The PDK used here is IHP SG13G2 with a modified .lib file: the timing, capacitance and power values were changed, while the .lef, .gds and wire RC files are unchanged. All results below are for the modified .lib, and differ from what the original PDK gives.

[src/rtl/seq_divider_pkg.sv]
// seq_divider_pkg: default operand width and FSM state encoding shared by the divider files.
package seq_divider_pkg;

  localparam int DATA_WIDTH = 32;

  typedef enum logic [2:0] {
    DIV_IDLE = 3'd0,
    DIV_PREP = 3'd1,
    DIV_CALC = 3'd2,
    DIV_FIX  = 3'd3,
    DIV_DONE = 3'd4
  } div_state_t;

endpackage

[src/rtl/seq_divider_div_restore_step.sv]
// seq_divider_div_restore_step: one combinational radix-2 restoring step on magnitudes.
module seq_divider_div_restore_step
  import seq_divider_pkg::*;
#(
  parameter int WIDTH = DATA_WIDTH
) (
  input  logic [WIDTH-1:0] rem_in,
  input  logic [WIDTH-1:0] quo_in,
  input  logic [WIDTH-1:0] divisor,
  output logic [WIDTH-1:0] rem_out,
  output logic [WIDTH-1:0] quo_out
);

  logic [WIDTH:0] w_shift;
  logic [WIDTH:0] w_diff;
  logic           w_ok;

  // One extra bit: the borrow of the trial subtract lands in the msb.
  assign w_shift = {rem_in, quo_in[WIDTH-1]};
  assign w_diff  = w_shift - {1'b0, divisor};
  assign w_ok    = ~w_diff[WIDTH];

  assign rem_out = w_ok ? w_diff[WIDTH-1:0] : w_shift[WIDTH-1:0];
  assign quo_out = {quo_in[WIDTH-2:0], w_ok};

endmodule

[src/rtl/seq_divider.sv]
// seq_divider: valid/ready radix-2 restoring divider, RISC-V DIV/DIVU/REM/REMU; WIDTH+2 edges, 1 for special cases.
// One op in flight, result held in DONE until result_ready; SEQ_DIVIDER_EARLY_OUT_EN skips leading zeros of |a|.
module seq_divider
  import seq_divider_pkg::*;
#(
  parameter int WIDTH = DATA_WIDTH
) (
  input  logic             clk,
  input  logic             reset_n,
  input  logic             flush,
  input  logic             start_valid,
  output logic             start_ready,
  input  logic [WIDTH-1:0] aOperand,
  input  logic [WIDTH-1:0] bOperand,
  input  logic             unsignedEn,
  output logic             result_valid,
  input  logic             result_ready,
  output logic [WIDTH-1:0] divResult,
  output logic [WIDTH-1:0] remResult,
  output logic             divByZero
);

  localparam int                CW   = $clog2(WIDTH + 1);
  localparam logic [CW-1:0]     LAST = CW'(WIDTH - 1);
  localparam logic [WIDTH-1:0]  ONE  = {{(WIDTH-1){1'b0}}, 1'b1};
  localparam logic [WIDTH-1:0]  MIN  = {1'b1, {(WIDTH-1){1'b0}}};

  div_state_t       r_state;
  logic [WIDTH-1:0] r_a;
  logic [WIDTH-1:0] r_b;
  logic             r_uns;
  logic             r_sign_a;
  logic             r_sign_b;
  logic [WIDTH-1:0] r_rem;
  logic [WIDTH-1:0] r_quo;
  logic [CW-1:0]    r_cnt;
  logic [CW-1:0]    r_last;
  logic [WIDTH-1:0] r_div_res;
  logic [WIDTH-1:0] r_rem_res;
  logic             r_dbz;

  logic             w_sign_a;
  logic             w_sign_b;
  logic [WIDTH-1:0] w_abs_a;
  logic [WIDTH-1:0] w_abs_b;
  logic             w_ovf;
  logic             w_a_zero;
  logic [WIDTH-1:0] w_quo_init;
  logic [CW-1:0]    w_last;
  logic [WIDTH-1:0] w_rem_next;
  logic [WIDTH-1:0] w_quo_next;

  assign w_sign_a = r_a[WIDTH-1] & ~r_uns;
  assign w_sign_b = r_b[WIDTH-1] & ~r_uns;
  assign w_abs_a  = w_sign_a ? (~r_a + ONE) : r_a;
  assign w_abs_b  = w_sign_b ? (~r_b + ONE) : r_b;
  assign w_ovf    = w_sign_a && (r_a == MIN) && (r_b == '1);

`ifdef SEQ_DIVIDER_EARLY_OUT_EN
  logic [CW-1:0] w_lz;
  logic          w_seen;

  always_comb begin
    w_lz   = '0;
    w_seen = 1'b0;
    for (int i = WIDTH - 1; i >= 0; i--) begin
      if (w_abs_a[i]) w_seen = 1'b1;
      else if (!w_seen) w_lz = w_lz + CW'(1);
    end
  end

  // Pre-shifting past the zero msbs leaves only WIDTH-n meaningful steps.
  assign w_a_zero   = (r_a == '0);
  assign w_quo_init = w_abs_a << w_lz;
  assign w_last     = LAST - w_lz;
`else
  assign w_a_zero   = 1'b0;
  assign w_quo_init = w_abs_a;
  assign w_last     = LAST;
`endif

  seq_divider_div_restore_step #(
    .WIDTH(WIDTH)
  ) u_step (
    .rem_in (r_rem),
    .quo_in (r_quo),
    .divisor(r_b),
    .rem_out(w_rem_next),
    .quo_out(w_quo_next)
  );

  always_ff @(posedge clk or negedge reset_n) begin
    if (!reset_n) begin
      r_state   <= DIV_IDLE;
      r_a       <= '0;
      r_b       <= '0;
      r_uns     <= 1'b0;
      r_sign_a  <= 1'b0;
      r_sign_b  <= 1'b0;
      r_rem     <= '0;
      r_quo     <= '0;
      r_cnt     <= '0;
      r_last    <= '0;
      r_div_res <= '0;
      r_rem_res <= '0;
      r_dbz     <= 1'b0;
    end else if (flush) begin
      r_state <= DIV_IDLE;
    end else begin
      unique case (r_state)
        DIV_IDLE: begin
          if (start_valid) begin
            r_a     <= aOperand;
            r_b     <= bOperand;
            r_uns   <= unsignedEn;
            r_state <= DIV_PREP;
          end
        end
        DIV_PREP: begin
          r_sign_a <= w_sign_a;
          r_sign_b <= w_sign_b;
          if (r_b == '0) begin
            r_div_res <= '1;
            r_rem_res <= r_a;
            r_dbz     <= 1'b1;
            r_state   <= DIV_DONE;
          end else if (w_ovf) begin
            r_div_res <= MIN;
            r_rem_res <= '0;
            r_dbz     <= 1'b0;
            r_state   <= DIV_DONE;
          end else if (w_a_zero) begin
            r_div_res <= '0;
            r_rem_res <= '0;
            r_dbz     <= 1'b0;
            r_state   <= DIV_DONE;
          end else begin
            r_b     <= w_abs_b;
            r_quo   <= w_quo_init;
            r_rem   <= '0;
            r_cnt   <= '0;
            r_last  <= w_last;
            r_state <= DIV_CALC;
          end
        end
        DIV_CALC: begin
          r_rem <= w_rem_next;
          r_quo <= w_quo_next;
          r_cnt <= r_cnt + CW'(1);
          if (r_cnt == r_last) r_state <= DIV_FIX;
        end
        DIV_FIX: begin
          // Truncating division: quotient sign is the xor, remainder follows the dividend.
          r_div_res <= (r_sign_a ^ r_sign_b) ? (~r_quo + ONE) : r_quo;
          r_rem_res <= r_sign_a ? (~r_rem + ONE) : r_rem;
          r_dbz     <= 1'b0;
          r_state   <= DIV_DONE;
        end
        DIV_DONE: begin
          if (result_ready) r_state <= DIV_IDLE;
        end
        default: r_state <= DIV_IDLE;
      endcase
    end
  end

  assign start_ready  = (r_state == DIV_IDLE);
  assign result_valid = (r_state == DIV_DONE);
  assign divResult    = r_div_res;
  assign remResult    = r_rem_res;
  assign divByZero    = r_dbz;

endmodule

[config.mk]
export PLATFORM = ihp-sg13g2
export DESIGN_NAME = seq_divider
export DESIGN_NICKNAME = d
export VERILOG_FILES = /design/src/rtl/seq_divider_pkg.sv /design/src/rtl/seq_divider_div_restore_step.sv /design/src/rtl/seq_divider.sv
export SDC_FILE = /design/constraint.sdc
export NUM_CORES = 1
export LEC_CHECK = 0
export ABC_CLOCK_PERIOD_IN_PS = 2100
export BUFFER_PORTS_ARGS = -buffer_cell sg13g2_buf_2
export CORE_MARGIN = 20
export CORE_UTILIZATION = 33
export DETAILED_ROUTE_END_ITERATION = 10
export LIB_FILES = /design/modified/sg13g2_stdcell_typ_1p20V_25C.lib
export PLACE_DENSITY = 0.48
export SETUP_SLACK_MARGIN = 0.05
export SYNTH_ARGS = -nofsm -noshare
export SYNTH_HDL_FRONTEND = slang
export SYNTH_SLANG_ARGS = --single-unit
[constraint.sdc]
create_clock -name clk -period 2.1 [get_ports clk]
set_clock_uncertainty 0.05 [all_clocks]
set_input_delay 0.42 -clock clk [delete_from_list [all_inputs] [get_ports clk]]
set_output_delay 0.42 -clock clk [all_outputs]
set_load 0.01 [all_outputs]
[ihp-sg13g2_excerpts/config.mk]
# Some lines of ihp-sg13g2/config.mk
# The design's config.mk overrides what is set with ?=.
export DONT_USE_CELLS += \
sg13g2_lgcp_1 \
sg13g2_sighold \
sg13g2_slgcp_1 \
sg13g2_dfrbp_2
export CORE_MARGIN ?= 17.5
export PLACE_DENSITY ?= 0.65
export MIN_ROUTING_LAYER    ?= Metal2
export MAX_ROUTING_LAYER    ?= Metal5
[ihp-sg13g2_excerpts/tech.lef]
# Some lines of ihp-sg13g2/lef/sg13g2_tech.lef
LAYER Metal1
  TYPE ROUTING ;
  DIRECTION HORIZONTAL ;
  PITCH 0.42 ;
  WIDTH 0.16 ;
END Metal1
LAYER Metal2
  TYPE ROUTING ;
  DIRECTION VERTICAL ;
  PITCH 0.48 ;
  WIDTH 0.20 ;
END Metal2
LAYER Metal3
  TYPE ROUTING ;
  DIRECTION HORIZONTAL ;
  PITCH 0.42 ;
  WIDTH 0.20 ;
END Metal3
LAYER Metal4
  TYPE ROUTING ;
  DIRECTION VERTICAL ;
  PITCH 0.48 ;
  WIDTH 0.20 ;
END Metal4
LAYER Metal5
  TYPE ROUTING ;
  DIRECTION HORIZONTAL ;
  PITCH 0.42 ;
  WIDTH 0.20 ;
END Metal5
# Some lines of ihp-sg13g2/lef/sg13g2_stdcell.lef
SITE CoreSite
  CLASS CORE ;
  SIZE 0.48 BY 3.78 ;
END CoreSite
[ihp-sg13g2_excerpts/setRC.tcl]
# Some lines of ihp-sg13g2/setRC.tcl
# kohm/um and pF/um, for estimates until the routed wires are extracted.
set_layer_rc -layer Metal2 -resistance 2.53519E-03 -capacitance 1.69121E-04
set_layer_rc -layer Metal3 -resistance 1.54329E-03 -capacitance 1.82832E-04
set_layer_rc -layer Metal4 -resistance 6.31424E-04 -capacitance 1.66454E-04
set_layer_rc -layer Metal5 -resistance 6.84051E-04 -capacitance 8.57431E-05
set_wire_rc -signal -resistance 2.07259E-03 -capacitance 1.73072E-04
set_wire_rc -clock -resistance 2.48603E-03 -capacitance 1.44812E-04
[ihp-sg13g2_excerpts/modified/cells.lib]
/* modified .lib (not the original values) */
/* Excerpt of the modified library that the flow read. Cells: for some kinds of gate, the type with
   the most instances after synthesis of run 1. It also covers part of the worst setup path after
   layout of run 1. Some of that path's arcs have their delay table, with only the index points near
   the path's slews and loads. Of an arc's conditions, only those that set its delay on the path are
   kept. The other tables are samples, cut to their first index points. Other cells, attributes and
   tables are omitted. */
/* /design/modified/sg13g2_stdcell_typ_1p20V_25C.lib (modified) */
library (sg13g2_stdcell_typ_1p20V_25C) {
  delay_model : table_lookup;
  capacitive_load_unit (1,pf);
  leakage_power_unit : "1pW";
  time_unit : "1ns";
  voltage_unit : "1V";
  input_threshold_pct_fall : 50;
  input_threshold_pct_rise : 50;
  nom_voltage : 1.2;
  output_threshold_pct_fall : 50;
  output_threshold_pct_rise : 50;
  slew_lower_threshold_pct_fall : 20;
  slew_lower_threshold_pct_rise : 20;
  slew_upper_threshold_pct_fall : 80;
  slew_upper_threshold_pct_rise : 80;
  power_lut_template (POWER_7x7ds1) {
    variable_1 : input_transition_time;
    variable_2 : total_output_net_capacitance;
  }
  lu_table_template (TIMING_DELAY_7x7ds1) {
    variable_1 : input_net_transition;
    variable_2 : total_output_net_capacitance;
  }
  power_lut_template (passive_POWER_7x1ds1) {
    variable_1 : input_transition_time;
  }
  cell (sg13g2_a22oi_1) {
    area : 10.8486;
    cell_leakage_power : 234.682;
    pin (Y) {
      direction : "output";
      function : "!((A1*A2)+(B1*B2))";
      max_capacitance : 0.3;
      timing () {
        related_pin : "A1";
        timing_sense : negative_unate;
        timing_type : combinational;
        cell_rise (TIMING_DELAY_7x7ds1) {
          index_1 ("0.0186, 0.0966, 0.174");
          index_2 ("0.001, 0.0234, 0.039");
          values ( \
            "0.0405565, 0.139162, 0.206806", \
            "0.061521, 0.164142, 0.232065", \
            "0.0739879, 0.184934, 0.253465" \
          );
        }
      }
    }
    pin (A1) {
      direction : "input";
      capacitance : 0.00325879;
      rise_capacitance : 0.0032346;
      fall_capacitance : 0.00328298;
    }
    pin (A2) {
      direction : "input";
      capacitance : 0.00325047;
      rise_capacitance : 0.00330441;
      fall_capacitance : 0.00319655;
    }
    pin (B1) {
      direction : "input";
      capacitance : 0.00318976;
      rise_capacitance : 0.0033338;
      fall_capacitance : 0.00304573;
    }
    pin (B2) {
      direction : "input";
      capacitance : 0.00316616;
      rise_capacitance : 0.00323273;
      fall_capacitance : 0.0030996;
    }
  }
  cell (sg13g2_and2_1) {
    area : 9.072;
    cell_leakage_power : 162.38;
    pin (X) {
      direction : "output";
      function : "(A*B)";
      max_capacitance : 0.3;
    }
    pin (A) {
      direction : "input";
      capacitance : 0.00289852;
      rise_capacitance : 0.00290058;
      fall_capacitance : 0.00289644;
    }
    pin (B) {
      direction : "input";
      capacitance : 0.00289118;
      rise_capacitance : 0.00295203;
      fall_capacitance : 0.00283032;
    }
  }
  cell (sg13g2_and4_1) {
    area : 14.5152;
    pin (X) {
      direction : "output";
      function : "(A*B*C*D)";
      max_capacitance : 0.3;
      timing () {
        related_pin : "A";
        timing_sense : positive_unate;
        timing_type : combinational;
        cell_rise (TIMING_DELAY_7x7ds1) {
          index_1 ("0.0186, 0.0966");
          index_2 ("0.001, 0.0234");
          values ( \
            "0.0876129, 0.15142", \
            "0.110772, 0.175108" \
          );
        }
      }
    }
    pin (A) {
      direction : "input";
      capacitance : 0.00270154;
      rise_capacitance : 0.0026863;
      fall_capacitance : 0.00271678;
    }
    pin (B) {
      direction : "input";
      capacitance : 0.0028452;
      rise_capacitance : 0.0028845;
      fall_capacitance : 0.00280589;
    }
    pin (C) {
      direction : "input";
      capacitance : 0.00283996;
      rise_capacitance : 0.00288987;
      fall_capacitance : 0.00279005;
    }
    pin (D) {
      direction : "input";
      capacitance : 0.00284903;
      rise_capacitance : 0.0029097;
      fall_capacitance : 0.00278835;
    }
  }
  cell (sg13g2_buf_1) {
    area : 7.2576;
    cell_leakage_power : 162.166;
    pin (X) {
      direction : "output";
      function : "A";
      max_capacitance : 0.3;
      timing () {
        related_pin : "A";
        timing_sense : positive_unate;
        timing_type : combinational;
        cell_fall (TIMING_DELAY_7x7ds1) {
          index_1 ("0.0186, 0.0966");
          index_2 ("0.001, 0.0234, 0.039");
          values ( \
            "0.029511, 0.060419, 0.0799534", \
            "0.0478695, 0.0795962, 0.0991676" \
          );
        }
      }
    }
    pin (A) {
      direction : "input";
      capacitance : 0.00185598;
      rise_capacitance : 0.00188004;
      fall_capacitance : 0.00183192;
    }
  }
  cell (sg13g2_dfrbpq_1) {
    area : 48.9888;
    cell_leakage_power : 479.885;
    pin (Q) {
      direction : "output";
      function : "IQ";
      max_capacitance : 0.3;
      timing () {
        related_pin : "CLK";
        timing_sense : non_unate;
        timing_type : rising_edge;
        cell_fall (TIMING_DELAY_7x7ds1) {
          index_1 ("0.0186, 0.0966");
          index_2 ("0.0234, 0.039");
          values ( \
            "0.121288, 0.141364", \
            "0.143175, 0.16333" \
          );
        }
      }
    }
    pin (CLK) {
      direction : "input";
      capacitance : 0.00252041;
      rise_capacitance : 0.00270211;
      fall_capacitance : 0.00230842;
      internal_power () {
        rise_power (passive_POWER_7x1ds1) {
          index_1 ("0.0186, 0.0966, 0.174");
          values ( \
            "0.00839557, 0.00810198, 0.00812204" \
          );
        }
      }
    }
    pin (D) {
      direction : "input";
      capacitance : 0.00129185;
      rise_capacitance : 0.00128267;
      fall_capacitance : 0.00130105;
    }
    pin (RESET_B) {
      direction : "input";
      capacitance : 0.00462886;
      rise_capacitance : 0.0046379;
      fall_capacitance : 0.00462133;
    }
    ff (IQ,IQN) {
      clear : "RESET_B'";
      clocked_on : "CLK";
      next_state : "D";
    }
  }
  cell (sg13g2_inv_1) {
    area : 5.4432;
    cell_leakage_power : 60.4831;
    pin (Y) {
      direction : "output";
      function : "!(A)";
      max_capacitance : 0.3;
      timing () {
        related_pin : "A";
        timing_sense : negative_unate;
        timing_type : combinational;
        cell_rise (TIMING_DELAY_7x7ds1) {
          index_1 ("0.0186, 0.0966, 0.174");
          index_2 ("0.001, 0.0234, 0.039");
          values ( \
            "0.0125445, 0.0517871, 0.0781636", \
            "0.0242984, 0.0777012, 0.105129", \
            "0.0301702, 0.0982283, 0.128855" \
          );
        }
      }
    }
    pin (A) {
      direction : "input";
      capacitance : 0.00289612;
      rise_capacitance : 0.00294839;
      fall_capacitance : 0.00284387;
    }
  }
  cell (sg13g2_mux2_1) {
    area : 18.144;
    cell_leakage_power : 258.656;
    pin (X) {
      direction : "output";
      function : "(!S*A0)+(S*A1)";
      max_capacitance : 0.3;
      timing () {
        related_pin : "A0";
        timing_sense : positive_unate;
        timing_type : combinational;
        cell_rise (TIMING_DELAY_7x7ds1) {
          index_1 ("0.0186, 0.0966");
          index_2 ("0.001, 0.0234, 0.039");
          values ( \
            "0.0404365, 0.076582, 0.0993018", \
            "0.0586134, 0.0949291, 0.117698" \
          );
        }
      }
    }
    pin (A0) {
      direction : "input";
      capacitance : 0.0025303;
      rise_capacitance : 0.00256894;
      fall_capacitance : 0.00249165;
    }
    pin (A1) {
      direction : "input";
      capacitance : 0.002625;
      rise_capacitance : 0.00266348;
      fall_capacitance : 0.00258651;
    }
    pin (S) {
      direction : "input";
      capacitance : 0.00459578;
      rise_capacitance : 0.0046379;
      fall_capacitance : 0.00455367;
    }
  }
  cell (sg13g2_nand2_1) {
    area : 7.2576;
    cell_leakage_power : 73.9335;
    pin (Y) {
      direction : "output";
      function : "!(A*B)";
      max_capacitance : 0.3;
      timing () {
        related_pin : "B";
        timing_sense : negative_unate;
        timing_type : combinational;
        cell_rise (TIMING_DELAY_7x7ds1) {
          index_1 ("0.0186, 0.0966, 0.174");
          index_2 ("0.001, 0.0234");
          values ( \
            "0.024096, 0.0821157", \
            "0.0475353, 0.12146", \
            "0.0600035, 0.152971" \
          );
        }
      }
    }
    pin (A) {
      direction : "input";
      capacitance : 0.00331882;
      rise_capacitance : 0.00336679;
      fall_capacitance : 0.00327085;
    }
    pin (B) {
      direction : "input";
      capacitance : 0.00342484;
      rise_capacitance : 0.00356043;
      fall_capacitance : 0.00328923;
    }
  }
  cell (sg13g2_nor2_1) {
    area : 7.2576;
    cell_leakage_power : 118.581;
    pin (Y) {
      direction : "output";
      function : "!(A+B)";
      max_capacitance : 0.3;
    }
    pin (A) {
      direction : "input";
      capacitance : 0.00322312;
      rise_capacitance : 0.00319291;
      fall_capacitance : 0.00325333;
    }
    pin (B) {
      direction : "input";
      capacitance : 0.0030942;
      rise_capacitance : 0.00317234;
      fall_capacitance : 0.00301606;
    }
  }
  cell (sg13g2_nor4_2) {
    area : 21.7728;
    pin (Y) {
      direction : "output";
      function : "!(A+B+C+D)";
      max_capacitance : 0.6;
      timing () {
        related_pin : "D";
        timing_sense : negative_unate;
        timing_type : combinational;
        cell_rise (TIMING_DELAY_7x7ds1) {
          index_1 ("0.0186, 0.0966");
          index_2 ("0.001, 0.0468");
          values ( \
            "0.0379822, 0.207348", \
            "0.0527877, 0.222974" \
          );
        }
      }
    }
    pin (A) {
      direction : "input";
      capacitance : 0.00610441;
      rise_capacitance : 0.00603389;
      fall_capacitance : 0.00617492;
    }
    pin (B) {
      direction : "input";
      capacitance : 0.00606019;
      rise_capacitance : 0.0060418;
      fall_capacitance : 0.00607857;
    }
    pin (C) {
      direction : "input";
      capacitance : 0.00601238;
      rise_capacitance : 0.00604216;
      fall_capacitance : 0.00598261;
    }
    pin (D) {
      direction : "input";
      capacitance : 0.00586601;
      rise_capacitance : 0.0060618;
      fall_capacitance : 0.00567022;
    }
  }
  cell (sg13g2_o21ai_1) {
    area : 9.072;
    cell_leakage_power : 224.153;
    pin (Y) {
      direction : "output";
      function : "!((A1+A2)*B1)";
      max_capacitance : 0.3;
      timing () {
        related_pin : "B1";
        timing_sense : negative_unate;
        timing_type : combinational;
        when : "(!A1 * A2)";
        cell_fall (TIMING_DELAY_7x7ds1) {
          index_1 ("0.0186, 0.0966");
          index_2 ("0.001, 0.0234, 0.039");
          values ( \
            "0.0222887, 0.0915573, 0.13847", \
            "0.0374627, 0.120381, 0.167999" \
          );
        }
      }
      internal_power () {
        related_pin : "B1";
        rise_power (POWER_7x7ds1) {
          index_1 ("0.0186, 0.0966");
          index_2 ("0.001, 0.0234");
          values ( \
            "0.00148448, 0.00193465", \
            "0.00135005, 0.00172776" \
          );
        }
      }
    }
    pin (A1) {
      direction : "input";
      capacitance : 0.00262981;
      rise_capacitance : 0.00270206;
      fall_capacitance : 0.00255756;
    }
    pin (A2) {
      direction : "input";
      capacitance : 0.00260567;
      rise_capacitance : 0.00275148;
      fall_capacitance : 0.00245985;
    }
    pin (B1) {
      direction : "input";
      capacitance : 0.00250351;
      rise_capacitance : 0.0025737;
      fall_capacitance : 0.00243332;
    }
  }
  cell (sg13g2_or2_1) {
    area : 9.072;
    pin (X) {
      direction : "output";
      function : "(A+B)";
      max_capacitance : 0.3;
      timing () {
        related_pin : "B";
        timing_sense : positive_unate;
        timing_type : combinational;
        cell_rise (TIMING_DELAY_7x7ds1) {
          index_1 ("0.0186, 0.0966");
          index_2 ("0.001, 0.0234, 0.039");
          values ( \
            "0.0501031, 0.113103, 0.154695", \
            "0.08291, 0.14658, 0.188313" \
          );
        }
      }
    }
    pin (A) {
      direction : "input";
      capacitance : 0.00224656;
      rise_capacitance : 0.00223796;
      fall_capacitance : 0.00225515;
    }
    pin (B) {
      direction : "input";
      capacitance : 0.00209038;
      rise_capacitance : 0.00213755;
      fall_capacitance : 0.0020432;
    }
  }
  cell (sg13g2_or4_1) {
    area : 14.5152;
    cell_leakage_power : 134.038;
    pin (X) {
      direction : "output";
      function : "(A+B+C+D)";
      max_capacitance : 0.3;
    }
    pin (A) {
      direction : "input";
      capacitance : 0.00235494;
      rise_capacitance : 0.00236693;
      fall_capacitance : 0.00234296;
    }
    pin (B) {
      direction : "input";
      capacitance : 0.00227241;
      rise_capacitance : 0.00230435;
      fall_capacitance : 0.00224047;
    }
    pin (C) {
      direction : "input";
      capacitance : 0.00224259;
      rise_capacitance : 0.00228899;
      fall_capacitance : 0.00219621;
    }
    pin (D) {
      direction : "input";
      capacitance : 0.00216788;
      rise_capacitance : 0.00226278;
      fall_capacitance : 0.00207299;
    }
  }
  cell (sg13g2_xnor2_1) {
    area : 14.5152;
    cell_leakage_power : 259.04;
    pin (Y) {
      direction : "output";
      function : "!(A^B)";
      max_capacitance : 0.3;
      timing () {
        related_pin : "A";
        timing_sense : non_unate;
        timing_type : combinational;
        cell_rise (TIMING_DELAY_7x7ds1) {
          index_1 ("0.0186, 0.0966");
          index_2 ("0.001, 0.0234");
          values ( \
            "0.0304618, 0.104392", \
            "0.0458852, 0.122406" \
          );
        }
      }
      internal_power () {
        related_pin : "B";
        rise_power (POWER_7x7ds1) {
          index_1 ("0.0186, 0.0966");
          index_2 ("0.001, 0.0234, 0.039");
          values ( \
            "0.00668191, 0.00665414, 0.00650255", \
            "0.00639867, 0.0065311, 0.00649892" \
          );
        }
      }
    }
    pin (A) {
      direction : "input";
      capacitance : 0.00517205;
      rise_capacitance : 0.00520258;
      fall_capacitance : 0.00514151;
    }
    pin (B) {
      direction : "input";
      capacitance : 0.00468125;
      rise_capacitance : 0.00470084;
      fall_capacitance : 0.00466165;
    }
  }
}
(results with the modified .lib)
* Use of the excerpt's cells after synthesis of run 1 *
instances and area
  cell type                      number  area (µm²)
  o21ai_1                        286     2594.6
  dfrbpq_1                       206     10091.7
  nand2_1                        177     1284.6
  buf_1                          167     1212.0
  xnor2_1                        109     1582.2
  nor2_1                         103     747.5
  a22oi_1                        84      911.3
  inv_1                          74      402.8
  mux2_1                         38      689.5
  and2_1                         19      172.4
  or4_1                          15      217.7
  or2_1                          11      99.8
  and4_1                         5       72.6
  nor4_2                         4       87.1
  types not in the excerpt (23)  502     5519.4
  total                          1800    25685.1

* Slew, load and delay along the final worst setup path of run 1 *
Extracted parasitics: loads include the wires, and delays are computed at the effective capacitance, not at the whole load.

start of the path
  path type = reg-to-reg
  clock arrival at the launching flip-flop = 0.1281 ns

arcs
  cell type  arc     edges       input wire delay (ns)  input transition (ns)  load (pF)  cell delay (ns)  output arrival (ns)
  dfrbpq_1   CLK->Q  rise->fall  0.0000                 0.0133                 0.0338     0.1330           0.2611
  nor4_2     A->Y    fall->rise  0.0003                 0.0632                 0.0140     0.1243           0.3858
  and4_1     C->X    rise->rise  0.0001                 0.1058                 0.0210     0.1855           0.5714
  nand4_1    B->Y    rise->fall  0.0004                 0.0835                 0.0037     0.1044           0.6763
  buf_1      A->X    fall->fall  0.0000                 0.0757                 0.0302     0.0826           0.7589
  or4_1      B->X    fall->fall  0.0008                 0.0558                 0.0180     0.2494           1.0091
  nor4_2     D->Y    fall->rise  0.0002                 0.0885                 0.0208     0.1248           1.1341
  and3_1     B->X    rise->rise  0.0002                 0.1393                 0.0099     0.1331           1.2674
  and4_1     A->X    rise->rise  0.0001                 0.0447                 0.0064     0.1109           1.3784
  or2_1      B->X    rise->rise  0.0000                 0.0410                 0.0124     0.0916           1.4700
  o21ai_1    A2->Y   rise->fall  0.0001                 0.0575                 0.0060     0.0534           1.5235
  buf_2      A->X    fall->fall  0.0000                 0.0408                 0.0518     0.0762           1.5997
  buf_1      A->X    fall->fall  0.0010                 0.0496                 0.0354     0.0824           1.6832
  buf_1      A->X    fall->fall  0.0010                 0.0645                 0.0203     0.0674           1.7515
  buf_1      A->X    fall->fall  0.0001                 0.0400                 0.0276     0.0707           1.8222
  nand2_1    B->Y    fall->rise  0.0003                 0.0512                 0.0033     0.0405           1.8630
  o21ai_1    B1->Y   rise->fall  0.0000                 0.0299                 0.0028     0.0302           1.8932

at the end point
  data arrival time = 1.8933 ns
  required time = 2.1080 ns
  path slack = 0.2147 ns

(results with the modified .lib)
==> out/results.ini, run 1 <==
[synth]
postSynthAreaPerCell_um2=14.3
netlist.area_leader.share_pct=39.3
ys_ff_latch=206
ys_seq_area_share_pct=39.3
synthTopCellsByArea=dfrbpq_1 39%, o21ai_1 10%, xnor2_1 6.2%
yosys.cell_types.count=37
synth_area_um2=25700
yosys.area.top_type=dfrbpq_1
postSynthCellCount=1800
synth_flop_cell=dfrbpq_1
syn_nets=1870
yosysWarnings=1

[setup_path]
criticalPathCategory=register to register
cp.required_ns=2.11
crit_path_start_kind=register
slowest_delay_ns=0.25
crit_slowest_cell=or4_1
crit_path_frequent_cell=buf_1
path_delay_family=simple AND/OR/NAND/NOR gates
cp_cell_sequence=nor4_2, and4_1, nand4_1, buf_1, or4_1, nor4_2, and3_1, and4_1, or2_1, o21ai_1, buf_2, buf_1, buf_1, buf_1, nand2_1, o21ai_1
path_buf_inv=5
worstPathArrival_ns=1.89
critPathMaxFanout=8
critPathCaptureType=register

[timing]
fin_tns_setup_ns=0
rsz0062_at_grt=no
period_share_pct=89.8
drv_fanout=0
setup_viol=0
period_needed_ns=1.89
fmax_ghz=0.530
slew_viol_final=0
worstMarginPinSlew_ns=0.332
hold_viol=0
slew-limit-headroom_pct=86.8

[min_path]
hold_path.class=register to register

[clock_network]
clockBufferDepth=3
numCtsBuffers=31
clkSinkCount=206
root_buffer=buf_16
clk_pin_slew_ns=0.01
cts_tree=built
insertion_delay_ns=0.13
htree_levels=2

[pwr]
clockPowerShare_pct=27.2
pwr-share-comb_pct=27.0
internal_power_mw=8.31
leakage_nw=3470
powerDensity_nw_per_um2=444
ir_worst_vdd_mv=9.91
power.net_switching_mw=3.89
switching_share_pct=31.9
power_frac_seq_pct=45.8

[cells_and_area]
drive_gt1_share_pct=10.2
stdcell_area_um2=27500
syn_to_final_growth_pct=6.94
post-route-util_pct=35.8
fin_nets=1994
finalNonFillerCells=1925
diodes=0

[global_routing]
grt_usage_pct=7.55
grt_pass1_vias=12800
overflow=0
antenna_found_initial=0
grt_max_degree=9
grt_pass1_wl_mm=90.1

[routing]
firstDrtPassIters=4
wl_per_cell_um=31.1
drt_wl_total_mm=59.9
dr.first_iter.drc_count=565
ant_nets=0
drcViolationCount=0
vias=12300
vias_per_cell=6.39

[floorplan]
pin_count=137
die_h_um=319
coreArea_um2=76800
rows=73
start_util_pct=33.4
n_tap_cell=0
dieArea_um2=102000
die_w_um=319

[place]
gp_congestion=0.497
place_area_um2=25900
post-place-cells=1886
dp_hpwl_mm=48.5
io_buffers=136

[flow_run]
maxCapViolations=0

[status]
status=completed

[cell usage in the layout (no fill, tap or decap), drive strengths merged]
master	Yosys	final
nand4	23	23
buf	265	389
xor2	37	37
inv	75	76
nor2b	22	22
mux2	38	38
a21oi	57	57
xnor2	109	109
o21ai	286	286
dfrbpq	206	206
a22oi	84	84
or3	6	6
or4	15	15
or2	11	11
nand3	104	104
nand3b	13	13
and2	19	19
a221oi	9	9
nand2	178	178
nor3	57	57
a21o	11	11
nand2b	46	46
and3	4	4
nor4	15	15
and4	5	5
nor2	105	105
[power groups by stage]
stage / registers (mW) / logic [mW] / clock network [mW]
3_5_place_dp: 5.61 / 3.29 / 0
3_3_place_gp: 5.60 / 3.28 / 0
4_1_cts: 5.60 / 3.30 / 3.38
5_1_grt: 5.70 / 3.72 / 3.53
2_1_floorplan: 4.94 / 3.17 / 0
6_report: 5.58 / 3.29 / 3.32
[worst min-delay path, cell delays in order (launching register included)]
cell and delay [ns]:
dfrbpq_1 0.10, nand2_1 0.03, o21ai_1 0.03
[layer usage]
metal / GRT usage, % / routed length (um)
Metal4: 0.0418 / 1220
Metal5: 0 / 0
Metal2: 16.8 / 28900
Metal3: 13.6 / 29800
[area by class of cell]
cell class | count | area [um2]
clock buffer | 33 | 1500
clock inverter | 1 | 7.26
fill | 5096 | 49300
inverter | 75 | 414
multi-input combinational | 1254 | 12600
sequential | 206 | 10100
timing repair buffer | 356 | 2850
[state kept, by name, indices dropped and copies added (netlist names)]
signal	flops
r_sign_a	1
r_cnt	6
r_rem	32
r_uns	1
divByZero	1
r_sign_b	1
r_b	32
remResult	32
r_state	3
r_a	32
divResult	32
r_last	1
r_quo	32
[logic make-up (layout without fill, tap and decap cells)]
family                 count (synthesis)  count (layout)  synth area share (%)
flip-flops                           206             206                  39.3
AND/OR/NAND/NOR                      623             623                  21.4
buffers and inverters                340             465                  11.6
AO/OA/AOI/OAI                        447             447                  16.7
XOR/XNOR                             146             146                  8.25
multiplexers                          38              38                  2.68
[what timing repair did]
| action | in CTS | in global routing |
|---|---|---|
| resized for setup | 0 | 1 |
| hold endpoints to repair | 0 | 0 |
| hold buffers | 0 | 0 |
| setup buffers | 0 | 5 |
| setup endpoints to repair | 0 | 66 |
[stage by stage]
step	hold slack, ns	power, mW	setup WS [ns]
6_report	0.119	12.2	0.215
5_1_grt	0.126	13.0	0.0526
4_1_cts	0.121	12.3	0.159
3_5_place_dp	0.118	8.90	0.170
3_3_place_gp	0.115	8.87	0.203
2_1_floorplan	0.115	8.11	0.555
[cells in the mapped netlist, types with 19 or more instances]
master / instances
a21oi_1: 56
a22oi_1: 84
and2_1: 19
buf_1: 167
buf_2: 51
buf_4: 26
buf_8: 20
dfrbpq_1: 206
inv_1: 74
mux2_1: 38
nand2_1: 177
nand2b_1: 45
nand3_1: 104
nand4_1: 23
nor2_1: 103
nor2b_1: 22
nor3_1: 51
o21ai_1: 286
xnor2_1: 109
xor2_1: 37
[path summary, 6_finish.rpt]
path / start / endpoint / slack [ns] / cells past startpoint
max: r_a[0] / remResult[22] / 0.21 / 16
min: divResult[26] / divResult[26] / 0.12 / 2
max reg2reg: r_a[0] / remResult[22] / 0.21 / 16
min reg2reg: divResult[26] / divResult[26] / 0.12 / 2
max in group asynchronous: reset_n / remResult[6] / 1.10 / 5
min in group asynchronous: reset_n / r_a[30] / 0.48 / 2
Power figures use the tool's default switching activity.
==> inputs of run 2 (changes only) <==
--- a/config.mk
+++ b/config.mk
@@ -11,6 +11,7 @@
 export CORE_UTILIZATION = 33
 export DETAILED_ROUTE_END_ITERATION = 10
 export LIB_FILES = /design/modified/sg13g2_stdcell_typ_1p20V_25C.lib
+export MAX_ROUTING_LAYER = Metal4
 export PLACE_DENSITY = 0.48
 export SETUP_SLACK_MARGIN = 0.05
 export SYNTH_ARGS = -nofsm -noshare
(results with the modified .lib)
==> run 2 against run 1 <==
  * Sequential power about the same
  * Register-to-register slack about the same
  * Critical path depth unchanged
  * Global-route usage increased by 2.9 points
  * Critical path type unchanged
  * Largest cell class unchanged
==> out/results.ini, run 2 (synthesis results as in run 1) <==
[status]
status=completed

[timing]
drv_fanout=0  ; unchanged
period_share_pct=90.4  ; +0.61 points
fin_tns_setup_ns=0  ; unchanged
worstMarginPinSlew_ns=0.351  ; +0.0193 ns
rsz0062_at_grt=no
fmax_ghz=0.527  ; -0.67%
slew_viol_final=0  ; unchanged
fin_ws_ns=0.202  ; -0.0128 ns
setup_viol=0  ; unchanged
slew-limit-headroom_pct=86.0  ; -0.77 points
period_needed_ns=1.90  ; +0.0128 ns
hold_viol=0  ; unchanged

[setup_path]
rr_startpoint=r_a[0]
critPathCaptureType=register
cp.required_ns=2.11  ; about the same
rr_worst_depth=16  ; unchanged
criticalPathCategory=register to register
rrSetupSlack_ns=0.20  ; about the same
worstPathArrival_ns=1.91  ; +0.02 ns
crit_path_start_kind=register
critPathMaxFanout=8  ; unchanged
rr_endpoint=remResult[26]

[floorplan]
coreArea_um2=76800  ; unchanged
start_util_pct=33.4  ; unchanged
die_h_um=319  ; unchanged
n_tap_cell=0  ; unchanged
pin_count=137  ; unchanged
die_w_um=319  ; unchanged
rows=73  ; unchanged
dieArea_um2=102000  ; unchanged

[routing]
drcViolationCount=0  ; unchanged
vias_per_cell=6.37  ; -0.40%
firstDrtPassIters=4  ; unchanged
vias=12300  ; -0.40%
dr.first_iter.drc_count=563  ; -0.35%
drt_wl_total_mm=59.9  ; +0.12%
ant_nets=0  ; unchanged
wl_per_cell_um=31.1  ; +0.12%

[pwr]
powerDensity_nw_per_um2=444  ; about the same
ir_worst_vdd_mv=9.87  ; -0.40%
clockPowerShare_pct=27.3  ; about the same
internal_power_mw=8.31  ; about the same
pwr-share-comb_pct=27.0  ; about the same
power_mw=12.2  ; about the same
switching_share_pct=31.8  ; about the same
leakage_nw=3470  ; about the same
power.net_switching_mw=3.88  ; -0.12%
power_frac_seq_pct=45.8  ; about the same

[cells_and_area]
finalNonFillerCells=1925  ; unchanged
multi_input_area_um2=12600  ; unchanged
post-route-util_pct=35.8  ; about the same
seqCellArea_um2=10100  ; unchanged
fin_nets=1994  ; unchanged
syn_to_final_growth_pct=6.94  ; about the same
final_cell_mix=286 x o21ai_1, 212 x buf_1, 206 x dfrbpq_1, 177 x nand2_1, 144 x buf_2
mostFrequentLayoutCell=o21ai_1
diodes=0  ; unchanged
fillers=5097  ; +0.020%
drive_gt1_share_pct=10.1  ; -0.052 points

[place]
gp_congestion=0.614  ; +24%
post-place-cells=1886  ; unchanged
io_buffers=136  ; unchanged
dp_slack_ns=0.170  ; unchanged
dp_hpwl_mm=48.5  ; unchanged

[clock_network]
insertion_delay_ns=0.13  ; about the same
root_buffer=buf_16
htree_levels=2  ; unchanged
clk_pin_slew_ns=0.01  ; about the same
cts_tree=built
numCtsBuffers=31  ; unchanged
clkSinkCount=206  ; unchanged
clockBufferDepth=3  ; unchanged

[global_routing]
grt_usage_pct=10.4  ; +2.9 points
antenna_found_initial=0  ; unchanged
grt_pass1_wl_mm=90.2  ; +0.10%
grt_pass1_vias=12900  ; +0.61%
overflow=0  ; unchanged
grt_max_degree=9  ; unchanged

[min_path]
hold_end=divByZero
hold_path.class=register to register
hp-start=divByZero
min_path_cells=1  ; -1

[flow_run]
maxCapViolations=0  ; unchanged

[run 2: cell count changes in the layout (fill, tap and decap cells not counted)]
cell | before | now
buf_2 | 145 | 144
buf_1 | 211 | 212
[run 2: critical path, cell delays in order, from the launching register on]
cell,delay (ns)
dfrbpq_1,0.13
nor4_2,0.12
and4_1,0.18
nand4_1,0.10
buf_1,0.09
or4_1,0.25
nor4_2,0.13
and3_1,0.13
and4_1,0.11
or2_1,0.09
o21ai_1,0.05
buf_2,0.08
buf_1,0.08
buf_1,0.07
buf_1,0.07
nand2_1,0.04
o21ai_1,0.03
[run 2: worst max-delay path by stage]
| stage | start | to | slack [ns] | depth (start not counted) |
|---|---|---|---|---|
| floorplan | r_a[0] | r_rem[26] | 0.56 | 20 |
| global placement | r_a[0] | r_rem[14] | 0.20 | 13 |
| detailed placement | r_a[0] | r_rem[14] | 0.17 | 13 |
| CTS | r_a[0] | r_rem[14] | 0.16 | 13 |
| global route | r_a[0] | remResult[26] | 0.05 | 16 |
| finish | r_a[0] | remResult[26] | 0.20 | 16 |
[run 2: metrics by stage]
stage	cell area (um2)	hold slack (ns)
after floorplan	25700	0.115
after global placement	25900	0.115
after detailed placement	25900	0.118
after CTS	27400	0.121
after global routing	27500	0.126
final	27500	0.119
[run 2: area by class of cell]
type,instances,share of cell area (%)
multi-input combinational,1254,45.9
sequential,206,36.7
timing repair buffer,356,10.4
clock buffer,33,5.45
inverter,75,1.51
clock inverter,1,0.0264
[run 2: what timing repair did]
action                     in CTS  in global routing
setup endpoints to repair       0                 66
hold buffers                    0                  0
setup buffers                   0                  5
gates resized for setup         0                  1
[run 2: per-layer routing]
layer | track usage [%] | vias up | wire length (um)
Metal3 | 13.7 | 126 | 29800
Metal5 | - | - | 0
Metal2 | 16.8 | 5670 | 29300
Metal1 | - | 6463 | -
Metal4 | 0.0669 | 0 | 854
[run 2: power by group through the flow]
stage | registers, mW | clock network, mW | logic, mW
2_1_floorplan | 4.94 | 0 | 3.17
3_3_place_gp | 5.60 | 0 | 3.28
3_5_place_dp | 5.61 | 0 | 3.29
4_1_cts | 5.60 | 3.38 | 3.30
5_1_grt | 5.70 | 3.52 | 3.72
6_report | 5.58 | 3.32 | 3.29
==> inputs of run 3 (changes only) <==
--- a/config.mk
+++ b/config.mk
@@ -5,6 +5,7 @@
 export SDC_FILE = /design/constraint.sdc
 export NUM_CORES = 1
 export LEC_CHECK = 0
+export ABC_AREA = 1
 export ABC_CLOCK_PERIOD_IN_PS = 2100
 export BUFFER_PORTS_ARGS = -buffer_cell sg13g2_buf_2
 export CORE_MARGIN = 20
@@ -12,7 +13,7 @@
 export DETAILED_ROUTE_END_ITERATION = 10
 export LIB_FILES = /design/modified/sg13g2_stdcell_typ_1p20V_25C.lib
 export MAX_ROUTING_LAYER = Metal4
-export PLACE_DENSITY = 0.48
+export PLACE_DENSITY = 0.49
 export SETUP_SLACK_MARGIN = 0.05
 export SYNTH_ARGS = -nofsm -noshare
 export SYNTH_HDL_FRONTEND = slang
(results with the modified .lib)
==> run 3 against run 2 <==
  * Combinational power grew to 3.0 times the previous value
  * Global-route usage shrank 0.18 points
  * Non-clock buffer count grew 120
  * Cell area grew 15%
  * Routed wire length shrank 1.6%
  * Via count grew 3.1%
  * Cell count grew 16%
  * Sequential share of layout area shrank 4.9 points
  * Critical path type unchanged
  * Highest routed layer unchanged
  * Clock power shrank 6.3%
  * Largest cell class unchanged
  * The run now ends with setup timing unresolved
==> out/results.ini, run 3 <==
[status]
status=finished, violations left
violations=setup timing

[synth]
postSynthAreaPerCell_um2=13.1  ; -8.0%
synth_flop_cell=dfrbpq_1
postSynthCellCount=1918  ; +6.6%
synthTopCellsByArea=dfrbpq_1 40%, nor2_1 12%, inv_1 7.1%
yosys.cell_types.count=34  ; -8.1%
yosysWarnings=1  ; unchanged
syn_nets=1988  ; +6.3%
ys_seq_area_share_pct=40.1  ; +0.79 points
synth_area_um2=25200  ; -2.0%
ys_ff_latch=206  ; unchanged
ys_top_cells_by_count=430 x nor2_1, 327 x inv_1, 206 x dfrbpq_1, 172 x a21oi_1, 156 x nor3_1
synth.most_common_cell=nor2_1
netlist.area_leader.share_pct=40.1  ; +0.79 points
yosys.area.top_type=dfrbpq_1

[timing]
slew-limit-headroom_pct=87.4  ; +1.4 points
rsz0062_at_grt=yes
setup_viol=1  ; +1
period_share_pct=101  ; +11 points
slew_viol_final=0  ; unchanged
fin_ws_ns=-0.0222  ; -0.224 ns
hold_viol=0  ; unchanged
fmax_ghz=0.471  ; -11%
drv_fanout=0  ; unchanged
period_needed_ns=2.12  ; +0.224 ns
worstMarginPinSlew_ns=0.316  ; -0.0351 ns

[setup_path]
rrSetupSlack_ns=-0.02  ; -0.22 ns
cp.required_ns=2.13  ; +0.02 ns
rr_worst_depth=45  ; +29
rr_startpoint=r_b[1]
crit_slowest_cell=nor4_2
criticalPathCategory=register to register
critPathCaptureType=register
path_buf_inv=15  ; +10
crit_path_start_kind=register
path_delay_family=simple AND/OR/NAND/NOR gates
slowest_delay_ns=0.11  ; -0.14 ns
critPathMaxFanout=2  ; -6
rr_endpoint=r_b[30]
worstPathArrival_ns=2.15  ; +0.24 ns

[cells_and_area]
fillers=4791  ; -6.0%
diodes=0  ; unchanged
post-route-util_pct=42.1  ; +6.4 points
fin_nets=2308  ; +16%
mostFrequentLayoutCell=nor2_1
multi_input_area_um2=12100  ; -3.8%
seqCellArea_um2=10100  ; about the same
final_cell_mix=347 x nor2_1, 321 x inv_1, 210 x buf_1, 204 x dfrbpq_1, 172 x buf_2
stdcell_area_um2=31700  ; +15%
drive_gt1_share_pct=23.6  ; +13 points
syn_to_final_growth_pct=25.7

[clock_network]
numCtsBuffers=31  ; unchanged
clkSinkCount=206  ; unchanged
cts_tree=built
htree_levels=2  ; unchanged
clockBufferDepth=3  ; unchanged
insertion_delay_ns=0.15  ; +0.02 ns
clk_pin_slew_ns=0.01  ; about the same
root_buffer=buf_8

[floorplan]
die_h_um=316  ; -0.87%
n_tap_cell=0  ; unchanged
coreArea_um2=75100  ; -2.2%
die_w_um=316  ; -0.87%
dieArea_um2=100000  ; -1.7%
pin_count=137  ; unchanged
start_util_pct=33.5  ; +0.083 points
rows=72  ; -1.4%

[flow_run]
maxCapViolations=0  ; unchanged

[global_routing]
overflow=0  ; unchanged
grt_usage_pct=10.3  ; -0.18 points
use_metal4_pct=0  ; -0.067 points
antenna_found_initial=0  ; unchanged
grt_pass1_wl_mm=87.8  ; -2.6%
busiest_layer=Metal2
grt_max_degree=9  ; unchanged
grtUsagemetal2_pct=17.5  ; +0.72 points
grt_pass1_vias=13200  ; +3.0%
metal3_usage_pct=12.7  ; -0.97 points

[min_path]
min_path_cells=2  ; +1
hp-start=divResult[19]
hold_end=divResult[19]
hold_path.class=register to register

[pwr]
powerDensity_nw_per_um2=623  ; +40%
leakage_nw=3200  ; -7.7%
ir_worst_vdd_mv=12.8  ; +30%

[place]
io_buffers=136  ; unchanged
dp_hpwl_mm=47.1  ; -2.9%
place_area_um2=26500  ; +2.3%
gp_congestion=0.596  ; -2.9%

[routing]
vias=12600  ; +3.1%
ant_nets=0  ; unchanged
wl_per_cell_um=26.3  ; -15%
firstDrtPassIters=4  ; unchanged
vias_per_cell=5.65  ; -11%
drt_wl_total_mm=59.0  ; -1.6%
drcViolationCount=0  ; unchanged
dr.first_iter.drc_count=528  ; -6.2%

==> run 3: how the worst max path moves through the flow <==
| stage | end | cells after the start | startpoint | slack (ns) |
|---|---|---|---|---|
| finish | r_b[30] | 45 | r_b[1] | -0.02 |
| global route | r_b[30] | 45 | r_b[1] | -0.22 |
| CTS | r_b[30] | 45 | r_b[1] | 0.04 |
| detailed placement | r_b[29] | 29 | r_a[0] | -0.04 |
| global placement | remResult[24] | 29 | r_a[0] | 0.002 |
| floorplan | remResult[18] | 43 | r_b[1] | 0.06 |
==> run 3: worst min-delay path, delay by kind of cell, from the launching register on <==
| family | cells | cell delay [ns] |
|---|---|---|
| flops | 1 | 0.09 |
| compound gates | 1 | 0.03 |
| buf+inv | 1 | 0.02 |
==> run 3: cell type report <==
class / count / share of cell area (%)
timing repair buffer: 476 / 19.5
multi-input combinational: 1189 / 38.3
sequential: 206 / 31.9
clock buffer: 33 / 4.38
clock inverter: 1 / 0.0229
inverter: 334 / 5.93
==> run 3: stage by stage <==
stage / setup WS, ns / setup TNS (ns) / power, mW / instances / hold WS (ns)
floorplan: 0.0582 / 0 / 12.8 / 1918 / 0.112
detailed placement: -0.0416 / -2.16 / 15.1 / 2111 / 0.116
global placement: 0.00189 / 0 / 15.0 / 2111 / 0.111
CTS: 0.0438 / 0 / 18.3 / 2180 / 0.118
finish: -0.0222 / -0.0222 / 19.7 / 2239 / 0.117
global route: -0.217 / -29.27 / 21.3 / 2239 / 0.125
==> run 3: power by group <==
| part | switching [mW] | internal [mW] | total [mW] |
|---|---|---|---|
| Sequential | 1.20 | 5.68 | 6.88 |
| Clock | 1.07 | 2.03 | 3.11 |
| Combinational | 5.48 | 4.24 | 9.72 |
==> run 3: cell families (layout without fill, tap and decap cells) <==
logic type,Yosys count,in the layout,synth area share (%)
AND/OR/NAND/NOR,762,762,25.6
buffers and inverters,523,844,14.4
AO/OA/AOI/OAI,306,306,12.5
flip-flops,206,206,40.1
XOR/XNOR,85,85,4.90
multiplexers,36,36,2.59
==> run 3: timing repair <==
action,4_1_cts,5_1_grt
resized for setup,19,391
gates cloned,0,0
setup endpoints to repair,192,203
setup buffers,35,59
pin swaps,1,71
hold buffers,0,0
==> run 3: per-layer routing <==
layer   share of wire [%]  vias up  wire, um
Metal4                1.4        0       821
Metal3                 45      155     26600
Metal5                  0        -         0
Metal1                  -     6861         -
Metal2                 53     5627     31500
